### src/rtl/VX_gpu_pkg.sv
// Shared GPU pipeline definitions: instruction-buffer sizing, warp id type and
// the decoded-instruction layout handed from decode to the scoreboard.
package VX_gpu_pkg;

    localparam int IBUF_NUM_WARPS = 4;
    localparam int IBUF_DEPTH     = 2;
    localparam int IBUF_CNT_W     = $clog2(IBUF_DEPTH + 1);
    localparam int NW_BITS        = $clog2(IBUF_NUM_WARPS);

    typedef logic [NW_BITS-1:0] wid_t;

    typedef enum logic [2:0] {
        EX_ALU = 3'd0,
        EX_LSU = 3'd1,
        EX_FPU = 3'd2,
        EX_SFU = 3'd3,
        EX_TCU = 3'd4
    } ex_type_e;

    // Payload as the scoreboard unpacks it; the buffer itself treats it as opaque bits.
    typedef struct packed {
        logic [15:0] uuid;
        logic [3:0]  tmask;
        logic [31:0] pc;
        ex_type_e    ex_type;
        logic [3:0]  op_type;
        logic [7:0]  op_args;
        logic        wb;
        logic [4:0]  rd;
        logic [4:0]  rs1;
        logic [4:0]  rs2;
        logic [4:0]  rs3;
    } ibuf_data_t;

    localparam int IBUF_DATAW = $bits(ibuf_data_t);

    function automatic int ibuf_cnt_w(input int depth);
        return $clog2(depth + 1);
    endfunction

endpackage

### src/rtl/vx_ibuf_fifo.sv
// Single-warp instruction queue: pointer/count bookkeeping plus the payload
// flop array. Flush returns the queue to its empty, zero-pointer state.
module vx_ibuf_fifo
    import VX_gpu_pkg::*;
#(
    parameter int DEPTH = IBUF_DEPTH,
    parameter int DATAW = 64,
    parameter int CNT_W = ibuf_cnt_w(DEPTH)
) (
    input  logic             clk,
    input  logic             reset_n,
    input  logic             push,
    input  logic             pop,
    input  logic             flush,
    input  logic [DATAW-1:0] data_in,
    output logic [DATAW-1:0] data_out,
    output logic [CNT_W-1:0] count,
    output logic             full,
    output logic             empty
);

    localparam int PTR_W = (DEPTH > 1) ? $clog2(DEPTH) : 1;

    logic [DATAW-1:0] r_mem [DEPTH];
    logic [PTR_W-1:0] r_rd_ptr;
    logic [PTR_W-1:0] r_wr_ptr;
    logic [CNT_W-1:0] r_count;
    logic             w_push;
    logic             w_pop;

    assign full   = (r_count == CNT_W'(DEPTH));
    assign empty  = (r_count == '0);
    // Re-qualified locally so the queue can never over/underflow whatever the caller does.
    assign w_push = push & ~full & ~flush;
    assign w_pop  = pop & ~empty & ~flush;

    always_ff @(posedge clk or negedge reset_n) begin
        if (!reset_n) begin
            r_rd_ptr <= '0;
            r_wr_ptr <= '0;
            r_count  <= '0;
        end else if (flush) begin
            r_rd_ptr <= '0;
            r_wr_ptr <= '0;
            r_count  <= '0;
        end else begin
            if (w_push) begin
                r_wr_ptr <= r_wr_ptr + PTR_W'(1);
            end
            if (w_pop) begin
                r_rd_ptr <= r_rd_ptr + PTR_W'(1);
            end
            r_count <= r_count + CNT_W'(w_push) - CNT_W'(w_pop);
        end
    end

    // Payload is deliberately left unreset; validity comes only from the count.
    always_ff @(posedge clk) begin
        if (w_push) begin
            r_mem[r_wr_ptr] <= data_in;
        end
    end

    assign data_out = r_mem[r_rd_ptr];
    assign count    = r_count;

endmodule

### src/rtl/vx_ibuffer.sv
// Per-warp instruction buffer: one shared decode push port steered by warp id,
// one valid/ready head stream per warp towards the scoreboard.
module vx_ibuffer
    import VX_gpu_pkg::*;
#(
    parameter int NUM_WARPS = IBUF_NUM_WARPS,
    parameter int DEPTH     = IBUF_DEPTH,
    parameter int DATAW     = 64,
    parameter int WID_W     = $clog2(NUM_WARPS),
    parameter int CNT_W     = ibuf_cnt_w(DEPTH)
) (
    input  logic                       clk,
    input  logic                       reset_n,
    input  logic                       decode_valid,
    input  logic [WID_W-1:0]           decode_wid,
    input  logic [DATAW-1:0]           decode_data,
    output logic                       decode_ready,
    input  logic [NUM_WARPS-1:0]       flush,
    output logic [NUM_WARPS-1:0]       ibuf_valid,
    output logic [NUM_WARPS*DATAW-1:0] ibuf_data,
    input  logic [NUM_WARPS-1:0]       ibuf_ready,
    output logic [NUM_WARPS*CNT_W-1:0] ibuf_count
);

    logic [NUM_WARPS-1:0] w_wid_hit;
    logic [NUM_WARPS-1:0] w_push;
    logic [NUM_WARPS-1:0] w_pop;
    logic [NUM_WARPS-1:0] w_full;
    logic [NUM_WARPS-1:0] w_empty;

    // A full warp refuses even when it pops this cycle: no pass-through path.
    assign decode_ready = |(w_wid_hit & ~w_full & ~flush);

    generate
        for (genvar gi = 0; gi < NUM_WARPS; gi++) begin : g_warp
            assign w_wid_hit[gi]  = (decode_wid == WID_W'(gi));
            assign w_push[gi]     = decode_valid & decode_ready & w_wid_hit[gi];
            assign w_pop[gi]      = ibuf_valid[gi] & ibuf_ready[gi] & ~flush[gi];
            assign ibuf_valid[gi] = ~w_empty[gi];

            vx_ibuf_fifo #(
                .DEPTH (DEPTH),
                .DATAW (DATAW),
                .CNT_W (CNT_W)
            ) u_fifo (
                .clk      (clk),
                .reset_n  (reset_n),
                .push     (w_push[gi]),
                .pop      (w_pop[gi]),
                .flush    (flush[gi]),
                .data_in  (decode_data),
                .data_out (ibuf_data[gi*DATAW +: DATAW]),
                .count    (ibuf_count[gi*CNT_W +: CNT_W]),
                .full     (w_full[gi]),
                .empty    (w_empty[gi])
            );
        end
    endgenerate

endmodule
### config.mk
export PLATFORM = asap7
export DESIGN_NAME = vx_ibuffer
export DESIGN_NICKNAME = d
export VERILOG_FILES = /design/src/rtl/VX_gpu_pkg.sv /design/src/rtl/vx_ibuf_fifo.sv /design/src/rtl/vx_ibuffer.sv
export SDC_FILE = /design/constraint.sdc
export NUM_CORES = 1
export LEC_CHECK = 0
export BUFFER_PORTS_ARGS = -buffer_cell BUFx2_ASAP7_75t_R
export CAP_MARGIN = 20
export CORE_MARGIN = 2.5
export CORE_UTILIZATION = 55
export CORNER = TC
export DETAILED_ROUTE_END_ITERATION = 6
export PLACE_DENSITY = 0.74
export RECOVER_POWER = 25
export SLEW_MARGIN = 30
export SYNTH_ARGS = -nofsm -noshare
export SYNTH_HDL_FRONTEND = slang
export SYNTH_HIERARCHICAL = 1
export SYNTH_MINIMUM_KEEP_SIZE = 0
export SYNTH_SLANG_ARGS = --single-unit
### constraint.sdc
# times in ps, capacitances in fF
create_clock -name clk -period 670 [get_ports clk]
set_input_delay 134 -clock clk [delete_from_list [all_inputs] [get_ports clk]]
set_output_delay 134 -clock clk [all_outputs]
set_load 3 [all_outputs]
==> summary.md, run 1 <==
| Metric | Value |
|---|---|
| Largest net degree at the start of global routing | `130` |
| Worst-path clk slew | `18 ps` |
| Hold_buf cts | `0` |
| FP Rows | `93` |
| Die ar. | `924 µm²` |
| Skew-Pair Late Insertion Delay | `103 ps` |
| Min Tclk post-route | `591 ps` |
| Syn-to-layout area delta | `6.87%` |
| Leakage power | `337 nW` |
| Setup TNS Final | `0 ps` |
| Die Height | `30.4 µm` |
| Post-CTS setup buffer count | `0` |
| Post-Syn Area | `355 µm²` |
| Crit-path max cell delay | `119 ps` |
| Drt total wl | `8610 µm` |
| Worst R2R Setup Slack | `79 ps` |
| Worst ir drop on vdd | `2320 µV` |
| Most used cell, CP | `BUFx2` |
| Synth unique cells | `30` |
| Worst Path Buf+Inv | `3` |
| Core area | `636 µm²` |
| Sequential-to-total area share from yosys stat | `43.8%` |
| DRT antenna net count | `0` |
| CP startpoint kind | `flop` |
| RSZ-0062 raised after global routing | `no` |
| Average wire per standard cell | `2.73 µm` |
| Period utilisation layout | `88.3%` |
| Clk sinks | `528` |
| Buffers on Ports | `345` |
| Failing checks | `capacitance limit, slew limit` |
| Fmax achieved | `1.69 GHz` |
| Max-Cap Viols | `1` |
| H-tree Lvls | `1` |
| RD Place Congestion | `0.548` |
| Crit Path Category | `flop to flop` |
| Routed vias | `25.0k` |
| Worst Hold Class | `input port to asynchronous set/reset pin` |
| Dpl hpwl | `5820 µm` |
| Post-Synthesis Cells | `2693` |
| Gr ovfl total | `0` |
| Cts bufs inserted | `29` |
| Async set or reset register ratio after synthesis | `3.03%` |
| Pwr/cell area | `7450 nW/µm²` |
| CP delay by family, top | `buffers and inverters` |
| Die W | `30.4 µm` |
| Initial Util | `55.8%` |
| Diode count | `0` |
| CP max-delay cell | `BUFx2` |
| Crit path required time | `752 ps` |
| GRT Util Overall | `10.6%` |
| Nets | `2971` |
| CTS tree | `built` |
| Synth Flop Type | `DFFHQNx1` |
| #FFs+latches synth | `528` |
| IO Pins | `346` |
| Share of post-route cells with drive strength above 1 | `34.1%` |
| Final hold violation count | `0` |
| Critical path endpoint category | `flop` |
| Dpl cell area | `365 µm²` |
| Post_cts resized | `0` |
| DR iter-0 viols | `548` |
| Yosys warning total | `36` |
| Syn_area_per_cell | `0.132 µm²` |
| Global-route wire length before repair | `12700 µm` |
| Fin. max-slew vios | `130` |
| Vias in the first global route | `22.0k` |
| WP data arrival | `673 ps` |
| Vias/cell | `7.95` |
| CP Max Fanout | `48` |
| Status | `finished, violations left` |
| DRT Pass-1 Iters | `4` |
| Root buffer cell | `BUFx8` |
| Relative slew slack | `-40.7%` |
| Worst slew pin tran | `450 ps` |
| Clk buf depth | `3` |
| Finished Cell Area | `379 µm²` |
| Clock Skews | `12.4 ps` |
| Drt drc | `0` |
| CP Cell Sequence | `INVx1 > AND2x2 > NOR2x1 > AND4x1 > OA211x2 > BUFx2 > BUFx2 > AO21x1 > OA21x2` |
| Final setup fails | `0` |
[area by class of cell]
class                           instances  area, µm²
Fill cell                            3391        257
Clock buffer                           47       13.4
Multi-Input combinational cell       1640        159
Clock inverter                          6      0.802
Tap cell                              233       6.79
Sequential cell                       528        155
Timing Repair Buffer                  382       29.6
Inverter                              297       13.2
Tie cell                               16      0.700
[synthesized netlist by cell type (7+ instances only)]
master | number | share of area, %
AO21x2 | 228 | 6.6
BUFx3 | 40 | 0.99
AND3x1 | 263 | 6.5
DFFASRHQNx1 | 16 | 1.7
NOR2x1 | 7 | 0.17
BUFx12f | 24 | 1.8
OA21x2 | 276 | 7.9
INVx1 | 291 | 3.6
NAND2x1 | 268 | 6.6
AND2x2 | 16 | 0.39
AO21x1 | 288 | 7.1
DFFHQNx1 | 512 | 42
BUFx6f | 68 | 2.8
OA211x2 | 12 | 0.39
BUFx2 | 92 | 1.9
AOI21x1 | 252 | 8.3
[logic make-up after synthesis]
group	Yosys count	synth area share (%)
AO/OA/AOI/OAI	1056	30.3
XOR/XNOR	8	0.362
buffers and inverters	521	11.2
flip-flops	528	43.8
other	4	0.0493
AND/OR/NAND/NOR	576	14.4
[state kept, by name, summed over array words and instances, names as in the netlist]
register                cells
g_warp.u_fifo/r_wr_ptr      4
g_warp.u_fifo/r_mem       512
g_warp.u_fifo/count         8
g_warp.u_fifo/r_rd_ptr      4
[placed cells by master, fill, tap and decap left out, drive strengths merged]
master and count:
OR2 4, DFFHQN 512, INV 302, AO21 516
AOI21 252, OR3 4, XOR2 4, DFFASRHQN 16
OA211 12, AND2 20, NAND2 272, XNOR2 4
TIEHI 16, AND3 263, OA21 276, CKINVDC 1
OR4 2, BUF 429, AND4 3, OR5 1
NOR2 7
[worst paths after layout]
check | depth (start not counted) | startpoint | to
worst max register to register | 9 | g_warp[3].u_fifo/count[1] | g_warp[3].u_fifo/r_mem[0][42]
worst max-delay path | 9 | g_warp[3].u_fifo/count[1] | g_warp[3].u_fifo/r_mem[0][42]
worst min-delay path | 1 | reset_n | g_warp[0].u_fifo/count[0]
min in group clk | 2 | flush[0] | g_warp[0].u_fifo/count[0]
max in group asynchronous | 1 | reset_n | g_warp[2].u_fifo/r_wr_ptr
worst min register to register | 2 | g_warp[2].u_fifo/r_mem[1][6] | g_warp[2].u_fifo/r_mem[1][6]
[layer usage]
| metal | wire, µm | part of all wire (%) | global-route usage (%) |
|---|---|---|---|
| M2 | 3140 | 36 | 24.6 |
| M3 | 4010 | 47 | 21.0 |
| M4 | 1150 | 13 | 3.83 |
| M5 | 315 | 3.7 | 2.33 |
| M6 | 0 | 0 | 0 |
| M7 | 0 | 0 | 0 |
[per-stage QoR]
step / setup slack, ps / utilization, % / hold WS [ps] / power [mW] / cells
3_3_place_gp: 158 / 57.4 / 64.7 / 2.09 / 3094
5_1_grt: 62.1 / 59.6 / 33.1 / 2.90 / 3149
4_1_cts: 122 / 59.7 / 32.7 / 2.84 / 3147
6_report: 78.7 / 59.6 / 36.3 / 2.82 / 3149
3_5_place_dp: 155 / 57.4 / 65.1 / 2.10 / 3094
2_1_floorplan: 310 / - / 63.5 / 1.88 / 2705
[power by group]
group	switching [mW]	total (mW)	leakage [nW]	internal, mW
Combinational	0.378	0.776	198	0.397
Sequential	0.118	1.28	118	1.17
Clock	0.336	0.766	21.7	0.430
Total	0.832	2.82	337	1.99
Note: power is estimated with default switching activity, not from simulation.
==> run 2: changes to the inputs <==
- ABC_AREA: default -> 1
- PLACE_DENSITY: 0.74 -> 0.73
==> summary.md, run 2 <==
| Metric | Value |
|---|---|
| Critical path endpoint category | `output pin` |
| Most frequent cells in the layout | `NAND2x1 (1324), INVx1 (552), DFFHQNx1 (512)` |
| DRT antenna net count | `0 (unchanged)` |
| Fmax achieved | `1.67 GHz (-1.2%)` |
| RSZ-0062 raised after global routing | `no` |
| Core area | `725 µm² (+14%)` |
| Largest register FFs | `512 (unchanged)` |
| GRT Util Overall | `9.71% (-0.91 points)` |
| Worst-path clk slew | `17 ps (about the same)` |
| Most used cell, CP | `BUFx2` |
| Diode count | `0 (unchanged)` |
| Skew-Pair Late Insertion Delay | `104 ps (about the same)` |
| Async set or reset register ratio after synthesis | `3.03% (unchanged)` |
| Hold_buf cts | `0 (unchanged)` |
| Largest area contributor in the netlist | `DFFHQNx1` |
| Commonest cells post-synth | `NAND2x1 (1318), INVx1 (548), DFFHQNx1 (512)` |
| Synth Flop Type | `DFFHQNx1` |
| Syn_area_per_cell | `0.119 µm² (-10%)` |
| #FFs+latches synth | `528 (unchanged)` |
| Yosys top cell area share | `36.7% (-5.3 points)` |
| Clk buf depth | `3 (unchanged)` |
| Die W | `32.2 µm (+5.9%)` |
| Worst R2R Setup Slack | `97 ps (+18 ps)` |
| Die ar. | `1040 µm² (+12%)` |
| Crit Path Category | `flop to output pin` |
| Global-route wire length before repair | `13000 µm (+1.8%)` |
| Post_cts resized | `0 (unchanged)` |
| Drt drc | `0 (unchanged)` |
| Drt total wl | `8610 µm (about the same)` |
| Most common cell after layout, fill and taps aside | `NAND2x1` |
| CTS tree | `built` |
| CP max-delay cell | `BUFx2` |
| Cts bufs inserted | `30 (+3.4%)` |
| Failing checks | `slew limit` |
| Routed vias | `25.8k (+3.2%)` |
| Crit-path max cell delay | `126 ps (+8 ps)` |
| Share of post-route cells with drive strength above 1 | `19.3% (-15 points)` |
| Buffers on Ports | `345 (unchanged)` |
| Die Height | `32.2 µm (+5.9%)` |
| Post-CTS setup buffer count | `0 (unchanged)` |
| Top cells by area, synth | `DFFHQNx1 (37%), NAND2x1 (28%), NAND2x2 (9.0%)` |
| CP Cell Sequence | `BUFx2 > NOR2x1 > AO21x1 > BUFx2` |
| Sequential-to-total area share from yosys stat | `38.2% (-5.6 points)` |
| CP startpoint kind | `flop` |
| Fillers | `4100 (+21%)` |
| Worst slew pin tran | `381 ps (-68.7 ps)` |
| Min Tclk post-route | `599 ps (+7.22 ps)` |
| Vias in the first global route | `23.4k (+6.2%)` |
| CP Max Fanout | `74 (+54%)` |
| Largest net degree at the start of global routing | `75 (-42%)` |
| DRT Pass-1 Iters | `4 (unchanged)` |
| Clock Skews | `12.0 ps (-0.376 ps)` |
| DR iter-0 viols | `327 (-40%)` |
| FP Rows | `99 (+6.5%)` |
| Max-Cap Viols | `0 (-1)` |
| WP data arrival | `465 ps (-209 ps)` |
| Post-Syn Area | `406 µm² (+15%)` |
| RD Place Congestion | `0.565 (+3.0%)` |
| Worst ir drop on vdd | `4310 µV (+86%)` |
| Root buffer cell | `BUFx8` |
| H-tree Lvls | `1 (unchanged)` |
| Hold Slack | `38.6 ps (+2.36 ps)` |
| Most numerous cell in the Yosys netlist | `NAND2x1` |
| Period utilisation layout | `89.3% (+1.1 points)` |
| Average wire per standard cell | `2.16 µm (-21%)` |
| Clk sinks | `528 (unchanged)` |
| Final setup fails | `0 (unchanged)` |
| Synth unique cells | `24 (-20%)` |
| Worst Hold Class | `input port to asynchronous set/reset pin` |
| Final hold violation count | `0 (unchanged)` |
| Crit path required time | `536 ps (-216 ps)` |
| Dpl hpwl | `6180 µm (+6.1%)` |
| Multi-input gate area | `207 µm² (+30%)` |
| Fin. max-slew vios | `75 (-42%)` |
| Register Area | `155 µm² (unchanged)` |
| Setup ws final | `71.5 ps (-7.22 ps)` |
| Biggest register | `g_warp.u_fifo/r_mem` |
| Syn-to-layout area delta | `8.29%` |
| Status | `finished, violations left` |
| Leakage power | `391 nW (+16%)` |
| Nets | `3794 (+28%)` |
| Vias/cell | `6.48 (-19%)` |
| Pwr/cell area | `6340 nW/µm² (-15%)` |
| IO Pins | `346 (unchanged)` |
| Relative slew slack | `-19.2% (+21 points)` |
| Post-Synthesis Cells | `3430 (+27%)` |
| Placement Setup Slack | `142 ps (-12.5 ps)` |
| Setup TNS Final | `0 ps (unchanged)` |
| Yosys warning total | `36 (unchanged)` |
| Fin util | `60.7% (+1.1 points)` |
| Gr ovfl total | `0 (unchanged)` |
| Initial Util | `56.1% (+0.29 points)` |
run 2: changes by cell type after synthesis, moves of 20 or more:
cell / delta
AND3x1: -255
AO21x1: -28
AO21x2: -228
AOI21x1: -240
BUFx2: -32
BUFx4f: +20
BUFx6f: -60
INVx1: +257
NAND2x1: +1050
NAND2x2: +248
NOR2x1: +267
OA21x2: -276
OAI21x1: +29
run 2: worst paths after layout:
check / startpoint / to / cells after the start
worst max-delay path: g_warp[1].u_fifo/r_rd_ptr / ibuf_data[72] / 4
worst min-delay path: reset_n / g_warp[0].u_fifo/count[1] / 1
worst max register to register: g_warp[2].u_fifo/count[0] / g_warp[3].u_fifo/r_mem[1][7] / 14
min in group clk: g_warp[1].u_fifo/r_mem[0][2] / g_warp[1].u_fifo/r_mem[0][2] / 3
max in group asynchronous: reset_n / g_warp[1].u_fifo/r_wr_ptr / 1
worst min register to register: g_warp[1].u_fifo/r_mem[0][2] / g_warp[1].u_fifo/r_mem[0][2] / 3
run 2: routing by layer:
| metal | wire length, µm | up-vias | track usage [%] |
|---|---|---|---|
| M5 | 303 | 0 | 1.99 |
| M4 | 991 | 237 | 3.38 |
| M7 | 0 | - | 0 |
| M1 | - | 10500 | - |
| M6 | 0 | 0 | 0 |
| M3 | 3930 | 1253 | 18.9 |
| M2 | 3390 | 13900 | 23.1 |
run 2: cells by family (layout without fill, tap and decap cells):
kind of cell | Yosys count | count (layout) | share of synthesized area (%)
AND/OR/NAND/NOR | 1875 | 1875 | 44.2
buffers and inverters | 718 | 1017 | 10.6
flip-flops | 528 | 528 | 38.2
AO/OA/AOI/OAI | 305 | 305 | 6.94
other | 4 | 16 | 0.0430
run 2: area by class of cell:
type / count / area share, %
well taps: 248 / 1.64
multi-input cells: 2180 / 47.1
flip-flops and latches: 528 / 35.3
clock buffers: 46 / 2.81
clock inverters: 10 / 0.338
inverters: 558 / 5.62
repair buffers: 403 / 7.09
tie cells: 16 / 0.159
run 2: metrics by stage:
step | instance area, µm² | total power [mW] | cells
detailed placement | 428 | 2.09 | 3933
global route | 440 | 2.87 | 3989
CTS | 441 | 2.81 | 3989
finish | 440 | 2.79 | 3989
global placement | 428 | 2.09 | 3933
floorplan | 407 | 1.84 | 3442
run 2: where the power goes:
group,switching [mW],total (mW),internal [mW]
clock,0.347,0.744,0.397
sequential,0.0505,1.23,1.18
combinational,0.474,0.814,0.340
run 2: critical path: cells and delay by family, from the launching register on:
family,cells,cell delay [ps]
AND/OR/NAND/NOR,1,49
flip-flops,1,59
AO/OA/AOI/OAI,1,36
buffers and inverters,2,155
==> run 3: changes to the inputs <==
- MAX_ROUTING_LAYER: default -> M5
- clock period: 670 -> 690 ps (I/O delays scaled with it)
==> summary.md, run 3 (synthesis gave the netlist of run 2 again) <==
| Metric | Value |
|---|---|
| GRT Util Overall | `13.0% (+3.2 points)` |
| Diode count | `0 (unchanged)` |
| CP startpoint kind | `flop` |
| Setup TNS Final | `0 ps (unchanged)` |
| Critical path endpoint category | `flop` |
| Biggest register | `g_warp.u_fifo/r_mem` |
| Worst R2R Setup Slack | `98 ps (about the same)` |
| Average wire per standard cell | `2.20 µm (+2.0%)` |
| Fin. max-slew vios | `138 (+84%)` |
| Max-Cap Viols | `0 (unchanged)` |
| Worst ir drop on vdd | `4570 µV (+6.0%)` |
| Vias/cell | `6.50 (+0.31%)` |
| Routed vias | `26.0k (+0.69%)` |
| Drt drc | `0 (unchanged)` |
| Min Tclk post-route | `592 ps` |
| Initial Util | `56.1% (unchanged)` |
| Crit Path Category | `flop to flop` |
| CP Cell Sequence | `INVx1 > NAND2x1 > INVx1 > NOR2x2 > NAND2x1 > NAND2x1 > OAI21x1 > NOR2x1 > OAI21x1 > NOR2x2 > NAND2x2 > BUFx2 > NAND2x1 > NAND2x2` |
| CP Max Fanout | `64 (-14%)` |
| Worst R2R Path Depth | `14 (unchanged)` |
| Root buffer cell | `BUFx8` |
| DR iter-0 viols | `386 (+18%)` |
| Fillers | `4129 (+0.71%)` |
| Worst r2r src | `g_warp[3].u_fifo/count[1]` |
| Final setup fails | `0 (unchanged)` |
| CP max-delay cell | `BUFx2` |
| CTS tree | `built` |
| RR Endpoint | `g_warp[1].u_fifo/r_mem[1][13]` |
| Die Height | `32.2 µm (unchanged)` |
| Largest net degree at the start of global routing | `73 (-2.7%)` |
| DRT Pass-1 Iters | `4 (unchanged)` |
| Crit path required time | `770 ps (+234 ps)` |
| FP Rows | `99 (unchanged)` |
| Vias in the first global route | `23.5k (+0.30%)` |
| Clk sinks | `528 (unchanged)` |
| Die ar. | `1040 µm² (unchanged)` |
| Most common cell after layout, fill and taps aside | `NAND2x1` |
| Comb power frac | `29.8% (+0.6 points)` |
| Most used cell, CP | `NAND2x1` |
| Final hold violation count | `0 (unchanged)` |
| Status | `finished, violations left` |
| Largest register FFs | `512 (unchanged)` |
| Share of post-route cells with drive strength above 1 | `19.7% (+0.40 points)` |
| Clk pwr share | `25.3% (-1.4 points)` |
| Net Switching | `0.841 mW (-3.6%)` |
| Fin util | `60.7% (about the same)` |
| RD Place Congestion | `0.600 (+6.2%)` |
| Clock Skews | `13.2 ps (+1.19 ps)` |
| Die W | `32.2 µm (unchanged)` |
| Switching Share | `31.6% (+0.36 points)` |
| Post_cts resized | `0 (unchanged)` |
| Internal | `1.82 mW (-5.2%)` |
| Core area | `725 µm² (unchanged)` |
| WP data arrival | `672 ps (+207 ps)` |
| Leakage power | `392 nW (+0.16%)` |
| Worst slew pin tran | `396 ps (+15.0 ps)` |
| Hold_buf cts | `0 (unchanged)` |
| Syn-to-layout area delta | `8.23% (about the same)` |
| Failing checks | `slew limit` |
| Skew-Pair Late Insertion Delay | `105 ps (about the same)` |
| Fmax achieved | `1.69 GHz` |
| Post-CTS setup buffer count | `0 (unchanged)` |
| Period utilisation layout | `85.8%` |
| Drt total wl | `8820 µm (+2.4%)` |
| Worst-path clk slew | `20 ps (+2 ps)` |
| Dpl hpwl | `6280 µm (+1.7%)` |
| Cts bufs inserted | `30 (unchanged)` |
| Pwr/cell area | `6040 nW/µm² (-4.6%)` |
| Gr ovfl total | `0 (unchanged)` |
| DRT antenna net count | `0 (unchanged)` |
| RSZ-0062 raised after global routing | `no` |
| Part of the power in registers | `45.0% (+0.9 points)` |
| Crit-path max cell delay | `165 ps (+39 ps)` |
| Nets | `3809 (+0.40%)` |
| Worst Path Buf+Inv | `3 (+1)` |
| IO Pins | `346 (unchanged)` |
| Worst Hold Class | `input port to asynchronous set/reset pin` |
| Most frequent cells in the layout | `NAND2x1 (1323), INVx1 (552), DFFHQNx1 (512)` |
| H-tree Lvls | `1 (unchanged)` |
| Buffers on Ports | `345 (unchanged)` |
| Clk buf depth | `3 (unchanged)` |
| Relative slew slack | `-23.9% (-4.7 points)` |
| CP delay by family, top | `buffers and inverters` |
| Global-route wire length before repair | `13200 µm (+1.9%)` |
## run 3: layout make-up
type	instances	area [µm²]	area share [%]
Sequential cell	528	155	35.3
Tie cell	16	0.700	0.159
Clock buffer	40	10.9	2.47
Tap cell	248	7.23	1.64
Multi-Input combinational cell	2180	207	47.1
Clock inverter	16	1.31	0.298
Timing Repair Buffer	418	32.4	7.36
Inverter	558	24.7	5.62
## run 3: stage by stage
stage / hold slack [ps] / setup slack, ps / cell area [µm²] / std cells / power (mW)
6_report: 40.4 / 97.7 / 440 / 4004 / 2.66
4_1_cts: 35.1 / 157 / 441 / 4002 / 2.68
5_1_grt: 35.8 / 70.1 / 440 / 4004 / 2.74
3_5_place_dp: 66.9 / 152 / 429 / 3946 / 2.03
2_1_floorplan: 65.6 / 293 / 407 / 3442 / 1.79
3_3_place_gp: 66.9 / 157 / 428 / 3942 / 2.03
## run 3: worst max path at each step
stage                     slack [ps]                       endpoint                 startpoint  depth (start not counted)
after detailed placement         152  g_warp[3].u_fifo/r_mem[0][60]                   flush[2]                         13
final                             98  g_warp[1].u_fifo/r_mem[1][13]  g_warp[3].u_fifo/count[1]                         14
after global placement           157   g_warp[3].u_fifo/r_mem[0][2]                   flush[2]                         13
after global routing              70   g_warp[1].u_fifo/r_mem[1][4]  g_warp[1].u_fifo/count[1]                         14
after floorplan                  293  g_warp[0].u_fifo/r_mem[1][10]              decode_wid[0]                         11
after CTS                        157                 ibuf_data[138]  g_warp[2].u_fifo/r_rd_ptr                          4
## run 3: power groups by stage
stage / combinational (mW) / clock, mW / sequential, mW
floorplan: 0.567 / 0 / 1.22
global placement: 0.798 / 0 / 1.23
detailed placement: 0.798 / 0 / 1.23
CTS: 0.804 / 0.680 / 1.20
global route: 0.836 / 0.704 / 1.20
finish: 0.791 / 0.672 / 1.20
## run 3: metal layers
layer	track usage (%)	vias up	wire, µm
M4	2.98	242	958
M5	1.66	0	282
M3	19.5	1238	4050
M7	-	-	0
M2	24.2	14000	3530
M6	-	0	0
M1	-	10500	-
